**config.mk**
```make
export PLATFORM = ihp-sg13g2
export DESIGN_NAME = fifo_flags_flat
export DESIGN_NICKNAME = d
export VERILOG_FILES = /design/src/rtl/fifo_flags_if.sv /design/src/rtl/fifo_flags.sv /design/src/flat_wrapper.sv
export SDC_FILE = /design/constraint.sdc
export NUM_CORES = 1
export LEC_CHECK = 0
export BUFFER_PORTS_ARGS = -buffer_cell sg13g2_buf_2
export CAP_MARGIN = 20
export CORE_UTILIZATION = 53
export CTS_CLUSTER_SIZE = 4
export DETAILED_ROUTE_END_ITERATION = 10
export PLACE_DENSITY_LB_ADDON = 0.08
export SYNTH_ARGS = -nofsm -noshare
export SYNTH_HDL_FRONTEND = slang
export SYNTH_SLANG_ARGS = --single-unit
```
**constraint.sdc**
```tcl
create_clock -name clk_i -period 1.33 [get_ports clk_i]
set_clock_uncertainty 0.1 [all_clocks]
set_input_delay 0 -clock clk_i [delete_from_list [all_inputs] [get_ports clk_i]]
set_output_delay 0 -clock clk_i [all_outputs]
set_load 0.05 [all_outputs]
```
**src/rtl/fifo_flags_if.sv**
```systemverilog
// fifo_flags_if: producer/consumer bundle for fifo_flags (request, data and status flags).
interface fifo_flags_if #(
    parameter int WordLength = 8,
    parameter int AddrBits   = 3
);
    logic                  clr_i;
    logic                  wr_i;
    logic [WordLength-1:0] w_data_i;
    logic                  rd_i;
    logic [WordLength-1:0] r_data_o;
    logic                  empty_o;
    logic                  full_o;
    logic                  almost_empty_o;
    logic                  almost_full_o;
    logic [AddrBits:0]     count_o;
    logic                  overflow_o;
    logic                  underflow_o;

    modport master (
        output clr_i, wr_i, w_data_i, rd_i,
        input  r_data_o, empty_o, full_o, almost_empty_o, almost_full_o, count_o,
               overflow_o, underflow_o
    );

    modport slave (
        input  clr_i, wr_i, w_data_i, rd_i,
        output r_data_o, empty_o, full_o, almost_empty_o, almost_full_o, count_o,
               overflow_o, underflow_o
    );
endinterface

```
**src/rtl/fifo_flags.sv**
```systemverilog
// fifo_flags: synchronous FIFO with occupancy count, almost flags, sticky errors, flush and optional FWFT.
module fifo_flags #(
    parameter int WordLength     = 8,
    parameter int AddrBits       = 3,
    parameter int AlmostFullThr  = 6,
    parameter int AlmostEmptyThr = 1,
    parameter bit Fwft           = 1'b0
) (
    input logic        clk_i,
    input logic        rst_i,
    fifo_flags_if.slave bus
);
    localparam logic [AddrBits:0] DepthC = (AddrBits+1)'(2**AddrBits);
    localparam logic [AddrBits:0] AfThr  = (AddrBits+1)'(AlmostFullThr);
    localparam logic [AddrBits:0] AeThr  = (AddrBits+1)'(AlmostEmptyThr);

    logic [WordLength-1:0] mem [2**AddrBits];
    logic [AddrBits-1:0]   wr_ptr_q, wr_ptr_d, rd_ptr_q, rd_ptr_d;
    logic [AddrBits:0]     count_q, count_d;
    logic [WordLength-1:0] r_data_q, r_data_d;
    logic                  ovf_q, ovf_d, udf_q, udf_d;
    logic                  rd_acc, wr_acc;

    always_comb begin
        rd_acc   = bus.rd_i && (count_q != '0);
        // a full FIFO still takes a write when the same edge frees a slot
        wr_acc   = bus.wr_i && ((count_q != DepthC) || rd_acc);
        wr_ptr_d = wr_ptr_q + AddrBits'(wr_acc);
        rd_ptr_d = rd_ptr_q + AddrBits'(rd_acc);
        count_d  = count_q + (AddrBits+1)'(wr_acc) - (AddrBits+1)'(rd_acc);
        ovf_d    = ovf_q | (bus.wr_i & ~wr_acc);
        udf_d    = udf_q | (bus.rd_i & ~rd_acc);
        r_data_d = rd_acc ? mem[rd_ptr_q] : r_data_q;
        if (bus.clr_i) begin
            wr_ptr_d = '0;
            rd_ptr_d = '0;
            count_d  = '0;
            ovf_d    = 1'b0;
            udf_d    = 1'b0;
            r_data_d = '0;
        end
    end

    always_ff @(posedge clk_i) begin
        if (rst_i) begin
            wr_ptr_q <= '0;
            rd_ptr_q <= '0;
            count_q  <= '0;
            ovf_q    <= 1'b0;
            udf_q    <= 1'b0;
            r_data_q <= '0;
        end else begin
            wr_ptr_q <= wr_ptr_d;
            rd_ptr_q <= rd_ptr_d;
            count_q  <= count_d;
            ovf_q    <= ovf_d;
            udf_q    <= udf_d;
            r_data_q <= r_data_d;
        end
    end

    always_ff @(posedge clk_i) begin
        if (wr_acc && !rst_i && !bus.clr_i) mem[wr_ptr_q] <= bus.w_data_i;
    end

    assign bus.r_data_o       = Fwft ? mem[rd_ptr_q] : r_data_q;
    assign bus.count_o        = count_q;
    assign bus.empty_o        = count_q == '0;
    assign bus.full_o         = count_q == DepthC;
    assign bus.almost_empty_o = count_q <= AeThr;
    assign bus.almost_full_o  = count_q >= AfThr;
    assign bus.overflow_o     = ovf_q;
    assign bus.underflow_o    = udf_q;
endmodule

```
**src/flat_wrapper.sv**
```systemverilog
// flat-port wrapper written by rule: the top's interface ports become plain ports
module fifo_flags_flat 
#(
    parameter int WordLength     = 8,
    parameter int AddrBits       = 3,
    parameter int AlmostFullThr  = 6,
    parameter int AlmostEmptyThr = 1,
    parameter bit Fwft           = 1'b0
)
  (clk_i, rst_i, bus_clr_i, bus_wr_i, bus_w_data_i, bus_rd_i, bus_r_data_o, bus_empty_o, bus_full_o, bus_almost_empty_o, bus_almost_full_o, bus_count_o, bus_overflow_o, bus_underflow_o);
  fifo_flags_if #(.WordLength(WordLength), .AddrBits(AddrBits)) bus_i ();
  input logic clk_i;
  input logic rst_i;
  input wire logic [$bits(bus_i.clr_i)-1:0] bus_clr_i;
  input wire logic [$bits(bus_i.wr_i)-1:0] bus_wr_i;
  input wire logic [$bits(bus_i.w_data_i)-1:0] bus_w_data_i;
  input wire logic [$bits(bus_i.rd_i)-1:0] bus_rd_i;
  output wire logic [$bits(bus_i.r_data_o)-1:0] bus_r_data_o;
  output wire logic [$bits(bus_i.empty_o)-1:0] bus_empty_o;
  output wire logic [$bits(bus_i.full_o)-1:0] bus_full_o;
  output wire logic [$bits(bus_i.almost_empty_o)-1:0] bus_almost_empty_o;
  output wire logic [$bits(bus_i.almost_full_o)-1:0] bus_almost_full_o;
  output wire logic [$bits(bus_i.count_o)-1:0] bus_count_o;
  output wire logic [$bits(bus_i.overflow_o)-1:0] bus_overflow_o;
  output wire logic [$bits(bus_i.underflow_o)-1:0] bus_underflow_o;
  assign bus_i.clr_i = bus_clr_i;
  assign bus_i.wr_i = bus_wr_i;
  assign bus_i.w_data_i = bus_w_data_i;
  assign bus_i.rd_i = bus_rd_i;
  assign bus_r_data_o = bus_i.r_data_o;
  assign bus_empty_o = bus_i.empty_o;
  assign bus_full_o = bus_i.full_o;
  assign bus_almost_empty_o = bus_i.almost_empty_o;
  assign bus_almost_full_o = bus_i.almost_full_o;
  assign bus_count_o = bus_i.count_o;
  assign bus_overflow_o = bus_i.overflow_o;
  assign bus_underflow_o = bus_i.underflow_o;
  fifo_flags #(.WordLength(WordLength), .AddrBits(AddrBits), .AlmostFullThr(AlmostFullThr), .AlmostEmptyThr(AlmostEmptyThr), .Fwft(Fwft)) u_core (.clk_i(clk_i), .rst_i(rst_i), .bus(bus_i));
endmodule
```
Word level (Yosys, flattened, before mapping)
Memories as Yosys holds them, arrays and structs flattened. A register that Yosys moved wholly into a read port is not among the register bits.
Cells that the tools add are included.
- flip-flop bits (word level): 12
- RAM bits: 64
- input bits: 13
- output and inout port bits: 18
- logic and storage cells: 32
- memories kept: 1
- add/sub/neg operators: 4
- $lt $le $gt $ge: 2
- equal/unequal tests: 2
- multiplexer cells: 2
- bitwise gates (word level): 6
- reductions and logical operators: 10
- memories (memory ; depth ; width ; read ports ; clocked after Yosys merged registers in ; wr ports ; line ; RTL):
    u_core.mem ; 8 ; 8 ; 1 ; 1 ; 1 ; fifo_flags.sv:17 ; logic [WordLength-1:0] mem [2**AddrBits];
- operators by type and width (kind ; number):
    3-bit by 1-bit adder with 3-bit output ; 2
    4-bit by 1-bit adder with 4-bit output ; 1
    4-bit == test (second input constant) ; 1
    4-bit by 3-bit greater-or-equal comparator with 1-bit output (second input constant) ; 1
    4-bit by 1-bit less-or-equal comparator with 1-bit output (second input constant) ; 1
    1-bit logical AND ; 4
    4-bit zero test ; 1
    4-bit != test (second input constant) ; 1
    4-bit nonzero test ; 1
    4-bit by 1-bit subtractor with 4-bit output ; 1
    1-bit bitwise AND ; 2
    1-bit zero test ; 2
    1-bit 2-to-1 mux ; 2
    1-bit NOT ; 2
    1-bit OR ; 2
    2-bit OR reduction ; 1
    1-bit logical OR ; 1

Logic depth before layout (Yosys ltp)
Gate-level depths: netlist of run 1.
- word-level depth: 8
- depth in mapped cells: 7
- depth with buffers taken out: 5

Least setup slack after synthesis of run 1
Ideal clock, no wire load.
- kind: reg2reg
- start: register u_core.count_q[1] (netlist: u_core.bus.count_o[1])
- end: memory u_core.mem[6][0]
- setup time: 0.122 ns
- data arrival time: 1.390 ns
- data required time: 1.108 ns
- slack: -0.282 ns
- stages on the path, launching flop included: 6
- buffers on the path: 1
- period minus slack after synthesis: 1.612 ns
- cell sequence: dfrbpq_1 -> or3_2 -> o21ai_1 -> buf_4 -> nor4_2 -> mux2_1
- word-level cells in the longest chain between the ends: 8
- elaborated cells between the ends (all ways): 9
- classes of those cells: 1 x eq/ne; 2 x mux; 6 x reduce/logical
- ends and longest elaborated chain (what ; line ; RTL):
    start: declaration ; fifo_flags.sv:19 ; logic [AddrBits:0] count_q, count_d;
    start signal: assignment ; fifo_flags.sv:55 ; count_q <= count_d;
    4-bit nonzero test ; fifo_flags.sv:25 ; rd_acc = bus.rd_i && (count_q != '0);
    1-bit logical AND ; fifo_flags.sv:25 ;
    1-bit logical OR * ; fifo_flags.sv:27 ; wr_acc = bus.wr_i && ((count_q != DepthC) || rd_acc);
    1-bit logical AND * ; fifo_flags.sv:27 ;
    1-bit logical AND * (2 in a row) ; fifo_flags.sv:63 ; if (wr_acc && !rst_i && !bus.clr_i) mem[wr_ptr_q] <= bus.w_data_i;
    1-bit 2-to-1 mux * ; fifo_flags.sv:63 ;
    1-bit 2-to-1 mux (implied by the code) * ; fifo_flags.sv:63 ;
    end: declaration ; fifo_flags.sv:17 ;
Mark *: on every way between the ends. The rest lies on a longest branch, timed or not.

Worst setup path after layout of run 1
- start: register u_core.count_q[1] (netlist: u_core.bus.count_o[1])
- end: memory u_core.mem[3][1]
The elaborated chain is that of the path after synthesis.

==> results by stage, run 1 <==
Run status:
- The run finished, with violations left.
- The checks that failed: max-fanout violations.

Drt:
- The number of DRC markers in iteration 0 is 144.
- The routed wire length is between 10000 and 15000 um.
- The final routed DRC violation total is 0.
- The count of TritonRoute iterations in the first routing pass is 4.
- Summed over all nets, wire length on Metal4 after detailed routing comes to between 60 and 70 um.
- The number of routed nets with antenna violations is 0.
- After detailed routing, the average wire length per cell comes to 25.6 um.
- The vias per cell is ~5.6.
- The number of vias in the routed layout is 2664.
- Summed over all nets, wire length on Metal3 after detailed routing comes to 5460 um.
- The routed length on Metal2 is between 6000 and 7000 um.

Logic synthesis:
- The synthesized design spends more area on one cell type than any other, namely sg13g2_dfrbpq_1.
- Counting every instance in the synthesized netlist gives just under 300.
- The commonest cells after synthesis are sg13g2_dfrbpq_1, sg13g2_mux2_1, sg13g2_a21oi_1.
- The distinct cell type count after synthesis is 32.
- For this run, the number of Yosys warnings is 1.
- The number of synthesized register bits is 84.
- The share of synthesized area in the top cell type comes to 57.7%.
- sg13g2_dfrbpq_1 is the most common cell in the netlist.
- The cell area that synthesis handed to floorplanning was 0.00713 mm^2.
- The sequential share of the synthesized area is about 58%.
- The most instantiated flip-flop cell in the synthesis netlist is sg13g2_dfrbpq_1.
- After synthesis, the cell types taking the most area are sg13g2_dfrbpq_1, sg13g2_mux2_1, sg13g2_mux4_1.
- Dividing the synthesized area by the synthesized cell count gives ~24 um^2.

Critical path:
- The most repeated library cell on the critical path is sg13g2_buf_4.
- The depth of the worst register-to-register path is 6.
- The worst setup path is captured at a flip-flop.
- Data on the critical path is required at its endpoint by roughly 1.5 ns.
- The kind of cell with the highest combined delay along the critical path is buffers and inverters.
- The worst register-to-register path begins at u_core.bus.count_o[1]$_SDFF_PP0_.
- The maximum fanout along the worst path is 7.
- The highest-delay cell along the critical path is sg13g2_dfrbpq_2.
- The category of the critical setup timing path is flip-flop to flip-flop.
- The register-to-register setup slack is 0.005 ns.
- Counting buffers and inverters, the worst setup path is 6 cells deep.
- The count of buffer and inverter cells on the critical path is 2.
- The critical path goes through or3_2 > o21ai_1 > buf_4 > or4_1 > buf_4 > mux2_1.
- The delay of the slowest cell on the worst path is roughly 0.19 ns.
- The launching element type of the critical path is a flip-flop.
- In this run the critical register-to-register path is captured at u_core.mem[3][1]$_DFFE_PP_.
- The arrival time of data at the critical path endpoint is ~1.4 ns.

STA:
- The tightest hold path in the finished design has a slack of approximately 0.18 ns.
- The shortest clock period the worst path allows after layout is 1.32 ns.
- At the pin with the least slew margin, the transition time is roughly 0.24 ns.
- The number of max-fanout violations in the final report is 1.
- Setup repair after global routing could not meet its margin everywhere.
- In this run the tightest slew margin relative to its limit is approximately nine tenths.
- The total of endpoints with negative setup slack in the final report is 0.
- Dividing the final minimum period by the clock period gives about 100%.
- The final count of hold timing violations came to 0.
- The maximum achievable frequency is 755 MHz.
- The number of max-slew violations in the final report is 0.

Worst hold path:
- The startpoint identified for the worst hold timing path is u_core.bus.underflow_o$_SDFF_PP0_.
- The worst hold path passes through 2 cells.
- The path with the worst hold slack has its endpoint at u_core.bus.underflow_o$_SDFF_PP0_.
- The worst min-delay path class is flip-flop to flip-flop.

Floorplanning:
- The die is approximately 150 um tall.
- The area of the die is 0.0228 mm^2.
- For this floorplan the total number of well-tap instances is 0.
- For this configuration, the core starts out at a cell density of 54.3%.
- The number of top-level pins is 31.
- The placeable core region is 0.0131 mm^2.
- Row generation in the floorplan step produced 30 rows.
- The die span in x is 151 um.

Pwr:
- The completed layout was analyzed and its total power is ~5600 uW.
- Across the VDD grid, the largest voltage drop is approximately 0.011 V.
- The leakage power is 0.312 uW.
- In this run the power density over the cells is 621 mW/mm^2.

Layout:
- For this run, the number of standard cells in the final layout without fillers is 476.
- The antenna diode instance count is 0.
- At the end of the flow, the number of nets in the layout was 479.
- The layout-stage area growth over the synthesis result is 26.6%.
- Cells with a size suffix above 1 make up 16.4% of the layout.

Place:
- The number of cells after detailed placement is approximately 430.
- The post-DP HPWL is 8700 um.
- Input and output buffers added on the ports amount to 30.
- At the end of routability-driven placement, the weighted congestion stood at 0.451.

Flow run:
- Across the run, the number of max-cap violations was 0.

Global routing:
- Entering global routing, the biggest net connects 17 pins.
- The first global-routing pass estimated about 19000 um of wire.
- The via count of the first global-routing pass is ~2900.
- Global routing used 7.65% of the available tracks across all layers.
- The number of antenna violations at the first check in global routing came to 0.
- For this run the aggregate overflow at the end of global routing stands at 0.

Clocking:
- The insertion delay of the later-clocked pin in the worst-skew pair is between 0.3 and 0.4 ns.
- The library cell used as clock root buffer is sg13g2_buf_4.
- Clock-pin slew was measured on the worst setup and hold paths at ~0.03 ns.
- The number of buffers created by CTS is 17.
- The number of levels in the clock H-tree is 4.
- For this design, the sink count on the clock tree is 84.
- The CTS tree is built.
- Counting along the longest clock path gives a buffer depth of 2.
-- power breakdown --
part | total (uW) | internal (uW) | switching, uW
registers | 3640 | 3590 | 47.6
logic | 373 | 205 | 168
clock network | 1590 | 934 | 655
total | 5600 | 4730 | 871
-- cell type report --
cell class / instances / area, um^2
Sequential cell: 84 / 4120
Timing Repair Buffer: 88 / 965
Multi-Input combinational cell: 186 / 2840
Clock buffer: 17 / 392
Inverter: 5 / 29.0
Tie cell: 84 / 610
Clock inverter: 12 / 65.3
Fill cell: 603 / 4090
-- cells in the final DEF, fill, tap and decap left out, types with 4 or more instances in the layout --
master                 n
sg13g2_o21ai_1        15
sg13g2_buf_1          28
sg13g2_dfrbpq_1       80
sg13g2_buf_4           5
sg13g2_dlygate4sd3_1  13
sg13g2_nand2b_1        7
sg13g2_a21oi_1        21
sg13g2_nand2_1         5
sg13g2_nor2_1         11
sg13g2_mux4_1         16
sg13g2_inv_1          16
sg13g2_buf_2          36
sg13g2_mux2_1         65
sg13g2_buf_8          23
sg13g2_dfrbpq_2        4
sg13g2_tiehi          84
sg13g2_nor2b_1         9
-- worst min-delay path: cells and delay by family, from the launching register on --
kind	cells	cell delay (ns)
flip-flops	1	0.18
AND/OR/NAND/NOR	1	0.03
AO/OA/AOI/OAI	1	0.04
-- worst max-delay path by stage --
stage,start,endpoint,slack [ns]
finish,u_core.bus.count_o[1]$_SDFF_PP0_,u_core.mem[3][1]$_DFFE_PP_,0.005
global route,u_core.bus.count_o[1]$_SDFF_PP0_,u_core.mem[3][1]$_DFFE_PP_,-0.04
CTS,u_core.wr_ptr_q[1]$_SDFF_PP0_,u_core.mem[4][4]$_DFFE_PP_,0.01
detailed placement,u_core.wr_ptr_q[1]$_SDFF_PP0_,u_core.mem[5][4]$_DFFE_PP_,-0.14
global placement,u_core.wr_ptr_q[1]$_SDFF_PP0_,u_core.mem[5][6]$_DFFE_PP_,-0.11
floorplan,u_core.bus.count_o[1]$_SDFF_PP0_,u_core.mem[6][0]$_DFFE_PP_,-0.13
-- registers in the layout (all words and copies together) (netlist names) --
name / flops
u_core.bus.r_data_o: 8
u_core.bus.underflow_o: 1
u_core.bus.overflow_o: 1
u_core.bus.count_o: 4
u_core.wr_ptr_q: 3
u_core.mem: 64
u_core.rd_ptr_q: 3
-- what timing repair did --
action                                 CTS  global route
setup buffers                            4             6
endpoints found under the hold margin   75             0
pin swaps                                2             6
setup endpoints to repair               34            66
hold buffers                            13             0
gates resized for setup                  3             6
gates cloned                             0             0
-- metal layers --
| metal | vias up | GRT usage (%) | share of wire, % |
|---|---|---|---|
| Metal2 | 1225 | 19.2 | 55 |
| Metal1 | 1419 | - | - |
| Metal3 | 20 | 12.2 | 45 |
| Metal5 | - | 0 | 0 |
| Metal4 | 0 | 0 | 0.51 |
-- stage by stage --
| stage | utilization (%) | setup WS [ns] | cell area (um^2) | setup TNS (ns) |
|---|---|---|---|---|
| global route | 68.8 | -0.0400 | 9030 | -0.404 |
| detailed placement | 62.4 | -0.142 | 8190 | -2.38 |
| CTS | 68.2 | 0.0118 | 8950 | 0 |
| finish | 68.8 | 0.00547 | 9030 | 0 |
| floorplan | - | -0.125 | 7760 | -2.50 |
| global placement | 62.4 | -0.106 | 8190 | -1.57 |
-- logic make-up after synthesis --
family / Yosys count / share of synthesized area, %
buffers and inverters: 20 / 2.42
and+or+nand+nor: 62 / 8.73
other: 1 / 0.102
muxes: 81 / 25.1
xor gates and xnor gates: 5 / 1.02
AOI/OAI and AO/OA: 38 / 4.91
DFF: 84 / 57.7
No activity file was read; power rests on OpenSTA's default activity.
==> run 2, diff against run 1 <==
- CTS_CLUSTER_SIZE: 4 -> 8
- REMOVE_ABC_BUFFERS: not set -> 1
- clock period: 1.33 -> 1.09 ns (I/O delays scaled with it)
==> run 2 against run 1 <==
- the run ends with max-fanout violations, negative setup slack unresolved
- non-clock buffer count is 16 higher
- critical path depth is 1 higher
- sequential power is 22% higher
- routed wire length is 1.9% higher
- combinational power is 30% higher
- design area is 5.1% higher
- die area stayed put
- worst setup slack worse by 0.22 ns
- hold slack worse by 0.0070 ns
- register-to-register slack worse by 0.22 ns
- critical endpoint is now u_core.mem[7][5]$_DFFE_PP_
- largest power group unchanged
==> results by stage, run 2 (synthesis results as in run 1) <==
Run status:
- The flow ran to the end, but the final reports show violations.
- The checks that failed: max-fanout violations, negative setup slack.

Critical path:
- The launching element type of the critical path is a flip-flop.
- The register-to-register setup slack is -0.22 ns.
- Data on the critical path arrives at its endpoint at ~1.4 ns.
- The worst setup path is of the flip-flop to flip-flop kind.
- The number of cells on the worst reg-to-reg path is 7.
- The highest-delay cell along the critical path is sg13g2_dfrbpq_1.
- The endpoint identified for the worst register-to-register timing path is u_core.mem[7][5]$_DFFE_PP_.
- The start of the worst register-to-register path is u_core.bus.count_o[1]$_SDFF_PP0_.
- The kind of capture point of the worst setup path is a flip-flop.
- The launch point of the critical path is u_core.bus.count_o[1]$_SDFF_PP0_.
- Among the stages of the critical path, the cell type that occurs most often is sg13g2_buf_4.
- Traced cell by cell, the critical path runs through or3_2 > o21ai_1 > buf_8 > buf_4 > nor4_2 > buf_4 > mux2_1.
- The required time reported for the critical path endpoint is about 1.2 ns.
- Along the worst path, the maximum fanout reaches 8.
- For this run, the slowest stage of the critical path takes 0.20 ns.

Layout:
- The number of flip-flops in the largest register is 64.
- The number of antenna diodes in the final layout is 0.
- The final design utilization is 72.3%.
- Cells with a size suffix above 1 make up between 20% and 30% of the layout.
- The register bank with the most flops is u_core.mem.
- The filler cells instantiated in the layout total 542.
- The summed area of non-filler cells in the final layout is 0.00949 mm^2.
- For this run, the number of standard cells in the final layout without fillers is 492.
- The number of nets in the layout is between 400 and 500.
- The most frequent standard cell in the layout excluding fill and tap cells is sg13g2_tiehi.
- The layout-stage area growth over the synthesis result is 33.1%.
- The multi-input combinational cells in the finished layout cover a total of 0.00288 mm^2.
- The library cells used most frequently in the layout, excluding fill and tap cells, are sg13g2_tiehi, sg13g2_dfrbpq_1, sg13g2_mux2_1.
- Registers take between 0.004 and 0.005 mm^2.

STA:
- The maximum achievable frequency is 765 MHz.
- The number of max-fanout violations in the final report is 1.
- In the finished design, the share of the clock period the worst path needs comes to 120%.
- The final worst-path setup slack is -0.218 ns.
- The number of max-slew violations in the final report is 0.
- The shortest clock period the worst path allows after layout is 1.31 ns.
- The final count of hold timing violations is 0.
- The headroom to the max-slew limit is about nine tenths.
- The total of endpoints with negative setup slack in the final report is 82.
- The measured slew at the worst slew-check pin is 0.202 ns.
- Setup repair after global routing could not meet its margin everywhere.

Floorplanning:
- The die span in x is approximately 150 um.
- The number of top-level pins is 31.
- The placeable core region is 0.0131 mm^2.
- The vertical die dimension is 151 um.
- The floorplan has 30 rows.
- The area of the die is between 0.02 and 0.025 mm^2.
- The starting density of the core is around 54%.
- The total number of tap cells is 0.

Pwr:
- The power per standard cell area is 723 mW/mm^2.
- The analysis attributes to cell leakage a power of 0.303 uW.
- The maximum vdd ir drop is 0.0127 V.

Drt:
- After detailed routing, the number of vias per cell comes to around 5.5.
- The routed length on Metal2 is between 6000 and 7000 um.
- The number of vias in the routed layout is roughly 2700.
- The Metal4 wire length is 368 um.
- The routed design has 12400 um of wire.
- Once detail routing completed, the nets flagged for antenna violations numbered 0.
- The final routed DRC violation total is 0.
- Wire segments on Metal3 add up to 5130 um in the final route.
- For this run, the detailed router's first-pass iteration total came to 4.
- After detailed routing, the average wire length per cell comes to between 20 and 30 um.
- For this block, the initial DRC count from the detailed router was 135.

Place:
- The number of cells after detailed placement is 437.
- The worst slack at placement is -0.210 ns.
- Input and output buffers added on the ports amount to 30.
- The placed standard-cell area is 0.00836 mm^2.
- Once detailed placement completed, the half-perimeter wirelength came to 8450 um.
- The placer's final routability congestion estimate is 0.460.

Global routing:
- The global routing usage summed across all routing layers is under 10%.
- Entering global routing, the biggest net connects 17 pins.
- The total overflow left after global routing is 0.
- The global-route wire length before repair is 19000 um.
- The number of antenna violations at the first check in global routing is 0.
- The via count of the first global-routing pass is ~2900.

Clocking:
- TritonCTS built the clock tree.
- The insertion delay of the later-clocked pin in the worst-skew pair is around 0.33 ns.
- The number of buffers created by CTS is 17.
- The number of levels in the clock H-tree is 4.
- The tree built by TritonCTS fans out to 84 sinks.
- The tree is rooted in a sg13g2_buf_4.
- After clock tree synthesis, the clock-pin slew on the worst setup and hold paths is 0.03 ns.
- The longest clock path from root to sink contains 2 buffers.

Worst hold path:
- The origin of the worst min-delay path is bus_rd_i.
- The path with the worst hold slack has its endpoint at u_core.wr_ptr_q[0]$_SDFF_PP0_.
- The worst min-delay path class is input pin to flip-flop.
- The worst hold path was traced through 8 stages.

Flow run:
- The tool flagged a number of max-cap violations equal to 0.
-- run 2: where the power goes --
group / internal (uW) / switching [uW]
logic: 283 / 201
registers: 4380 / 58.2
clock network: 1140 / 793
total: 5810 / 1050
-- run 2: per-layer routing --
metal	up-vias	part of all wire [%]	global-route usage, %
Metal1	1455	-	-
Metal2	1206	56	19.4
Metal3	53	41	11.7
Metal5	-	0	0
Metal4	0	3.0	0.244
-- run 2: critical path: cells and delay by family, from the launching register on --
family / cells / cell delay [ns]
buf+inv: 3 / 0.36
flops: 1 / 0.20
mux: 1 / 0.17
compound gates: 1 / 0.10
simple gates: 2 / 0.26
-- run 2: how the worst max path moves through the flow --
stage                                     endpoint  cells past startpoint
6_report                u_core.mem[7][5]$_DFFE_PP_                      7
3_5_place_dp   u_core.bus.r_data_o[3]$_SDFFE_PP0P_                      7
4_1_cts                 u_core.mem[3][3]$_DFFE_PP_                      6
5_1_grt                 u_core.mem[7][5]$_DFFE_PP_                      7
2_1_floorplan           u_core.mem[3][0]$_DFFE_PP_                      4
3_3_place_gp   u_core.bus.r_data_o[7]$_SDFFE_PP0P_                      7
-- run 2: repair_timing --
item | 4_1_cts | 5_1_grt
pin swaps | 8 | 11
hold endpoints to repair | 73 | 8
setup buffers | 8 | 7
resized for setup | 27 | 30
setup endpoints to repair | 85 | 88
cloned | 0 | 0
hold buffers | 11 | 1
-- run 2: cell type report --
cell class	instances	share of cell area, %
clock buffer	17	4.13
clock inverter	12	0.688
inverter	5	0.306
multi-input combinational	186	30.4
sequential	84	43.4
tie	84	6.42
timing repair buffer	104	14.7
-- run 2: metrics by stage --
step           setup TNS (ns)  hold WS, ns  power, uW
2_1_floorplan          -51.36       0.0115       4760
3_3_place_gp           -11.39        0.152       4890
3_5_place_dp           -10.88        0.155       4900
4_1_cts                 -7.34       -0.179       6870
5_1_grt                -17.38        0.183       7080
6_report               -11.96        0.174       6860
==> run 3, diff against run 2 <==
- CORE_MARGIN: not set -> 30
==> run 3 against run 2 <==
- the flow still finishes with violations (max-fanout violations, negative setup slack)
- via count grew 3.2%
- utilization is 1.8 points higher
- hold slack got worse by 0.12 ns
- clock power about the same
- flip-flop and latch count did not move
- die area grew 36%
- design area up 2.5%
- fmax increased by 1.8%
- routed wire length is 7.6% higher
- non-clock buffer count increased by 11
- worst setup slack better by 0.023 ns
- critical path type unchanged
- largest power group unchanged
==> results by stage, run 3 (synthesis results as in run 1) <==
STA:
- The maximum achievable frequency is 778 MHz.
- The number of max-fanout violations in the final report is 1.
- Setup repair after global routing could not meet its margin everywhere.
- The headroom to the max-slew limit is 90.2%.
- Setup total negative slack on the finished layout was measured at -10.96 ns.
- The worst path uses 118% of the clock period.
- Subtracting the final worst setup slack from the clock period gives approximately 1.3 ns.
- For the pin with the worst max-slew slack, the measured transition is between 0.2 and 0.25 ns.
- The final count of hold timing violations is 0.
- Setup violations remaining at the end of the flow were counted as 82.
- The number of max-slew violations in the final report was 0.
- The final worst-path setup slack is -0.195 ns.

Critical path:
- Across all register-to-register paths, the minimum setup slack is -0.20 ns.
- The arrival time of data at the critical path endpoint is between 1 and 1.5 ns.
- The number of cells on the worst reg-to-reg path is 6.
- The worst setup path is captured at a flip-flop.
- For the worst setup path, the data required time is 1.21 ns.
- The category of the critical setup timing path is flip-flop to flip-flop.
- The worst setup path endpoint is u_core.mem[3][2]$_DFFE_PP_.
- STA classifies the critical path startpoint as a flip-flop.
- The start of the worst register-to-register path is u_core.bus.count_o[0]$_SDFF_PP0_.
- The launch point of the critical path is u_core.bus.count_o[0]$_SDFF_PP0_.
- The end of the worst register-to-register path is u_core.mem[3][2]$_DFFE_PP_.
- The maximum fanout along the worst path is 7.

Drt:
- The routed wire length is 13300 um.
- The number of vias in the routed layout is 2800.
- The vias per cell is 5.57.
- For this run, the detailed router's first-pass iteration total came to 4.
- Dividing the detail-routed wire length by the instance count gives 26.5 um.
- The final routed DRC violation total is 0.
- In this run the remaining antenna-violating nets after routing total 0.
- The number of DRC markers in iteration 0 is 148.

Clocking:
- After clock tree synthesis, the clock-pin slew on the worst setup and hold paths is 0.04 ns.
- The library cell used as clock root buffer is sg13g2_buf_4.
- TritonCTS built the clock tree.
- The longest clock path from root to sink contains 2 buffers.
- The number of levels in the clock H-tree is 4.
- The number of buffers created by CTS is 17.
- The clock net sink count is 84.
- The insertion delay of the later-clocked pin in the worst-skew pair is between 0.3 and 0.4 ns.

Layout:
- Relative to the synthesized area, the layout overhead comes to 36.4%.
- The library cells used most frequently in the layout, excluding fill and tap cells, are sg13g2_tiehi, sg13g2_dfrbpq_1, sg13g2_mux2_1.
- The summed area of non-filler cells in the final layout is between 0.009 and 0.01 mm^2.
- The repair_antennas step left the layout with diodes totalling 0.
- The layout cell share with drive strength beyond 1 is a little under a quarter.
- The number of flip-flops in the largest register is between 60 and 70.
- After the last flow step, the layout net total stands at 506.
- The register bank with the most flops is u_core.mem.
- Leaving out fill and tap cells, the most frequent cell in the layout is sg13g2_tiehi.

Worst hold path:
- The worst hold path begins at rst_i.
- The path class of the tightest hold or removal check is input pin to flip-flop.

Flow run:
- The number of max-cap violations is 0.

Global routing:
- The overflow left after global routing is 0.
- The first global-routing pass estimated about 20000 um of wire.
- The via count of the first global-routing pass is 2997.
- The global routing usage summed across all routing layers is 5.89%.
- The number of antenna violations at the first check in global routing is 0.
- Entering global routing, the biggest net connects 17 pins.

Pwr:
- The net switching power is ~1100 uW.
- Net switching is 15.7% of the power.
- The leakage power is 0.294 uW.
- The combinational group share of total power is 7.3%.
- Across the VDD grid, the largest voltage drop is 0.00817 V.
- The total internal power is 5810 uW.
- The sequential group share of total power is 64.4%.
- The power per standard cell area is 709 mW/mm^2.
- The proportion of power drawn by the clock network is 28.3%.

Floorplanning:
- In this run the core area contains 30 standard-cell rows.
- The number of top-level pins is 31.
- Across the placement rows, the number of tap cells is 0.
- The placeable core region is 0.0131 mm^2.
- The area of the die is 0.0310 mm^2.
- The floorplan step set the die width to 176 um.
- The initial utilization of the core area, before any placement, comes to between 50% and 60%.
- The die is 176 um tall.

Run status:
- The run finished, with violations left.
- The final reports fail on max-fanout violations, negative setup slack.

Place:
- The placer's final routability congestion estimate is 0.480.
- The HPWL after detailed placement is 9040 um.
- Before CTS, the worst setup slack after placement is -0.292 ns.
- After detailed placement, the total cell area comes to roughly 0.0084 mm^2.
- The count of buffers inserted at the top-level ports is 30.
==> run 3: stage by stage <==
stage	util (%)	std cells	hold WS, ns	total power, uW
6_report	74.1	503	0.0521	6890
5_1_grt	74.1	503	0.0338	7110
4_1_cts	72.1	498	-0.204	6900
3_5_place_dp	64.2	440	0.157	4900
3_3_place_gp	64.2	440	0.154	4890
2_1_floorplan	-	359	0.0115	4760
==> run 3: how the worst min path moves through the flow <==
stage / slack [ns] / cells past startpoint / end
floorplan: 0.01 / 2 / u_core.bus.count_o[2]$_SDFF_PP0_
global placement: 0.15 / 2 / u_core.mem[5][2]$_DFFE_PP_
detailed placement: 0.16 / 2 / u_core.mem[6][4]$_DFFE_PP_
CTS: -0.20 / 2 / u_core.mem[4][2]$_DFFE_PP_
global route: 0.03 / 6 / u_core.mem[4][0]$_DFFE_PP_
finish: 0.05 / 6 / u_core.mem[4][7]$_DFFE_PP_
==> run 3: timing repair <==
item,in CTS,in global routing
endpoints found under the hold margin,73,8
hold buffers,11,1
setup endpoints to repair,82,88
gates resized for setup,37,36
pin swaps,14,15
setup buffers,18,10
==> run 3: power groups by stage <==
stage | Combinational, uW | Sequential, uW | Clock [uW]
2_1_floorplan | 277 | 4480 | 0
3_3_place_gp | 411 | 4480 | 0
3_5_place_dp | 418 | 4480 | 0
4_1_cts | 464 | 4440 | 1990
5_1_grt | 544 | 4450 | 2120
6_report | 500 | 4440 | 1950
==> run 3: area by class of cell <==
type / count / area (um^2)
multi-input combinational: 186 / 2900
fill: 530 / 3390
tie: 84 / 610
inverter: 5 / 29.0
clock inverter: 12 / 65.3
timing repair buffer: 115 / 1610
clock buffer: 17 / 392
sequential: 84 / 4120
==> run 3: per-layer routing <==
| layer | wire length, um | GRT usage (%) | up-vias |
|---|---|---|---|
| Metal5 | 0 | 0 | - |
| Metal4 | 340 | 0 | 0 |
| Metal3 | 5550 | 9.16 | 55 |
| Metal2 | 7460 | 15.0 | 1262 |
| Metal1 | - | - | 1483 |
==> run 3: worst max-delay path, stage by stage, from the launching register on <==
cell and delay, ns:
sg13g2_dfrbpq_2 0.19, sg13g2_or3_2 0.18, sg13g2_o21ai_1 0.17, sg13g2_buf_8 0.13, sg13g2_or4_1 0.12, sg13g2_buf_4 0.12, sg13g2_mux2_1 0.15
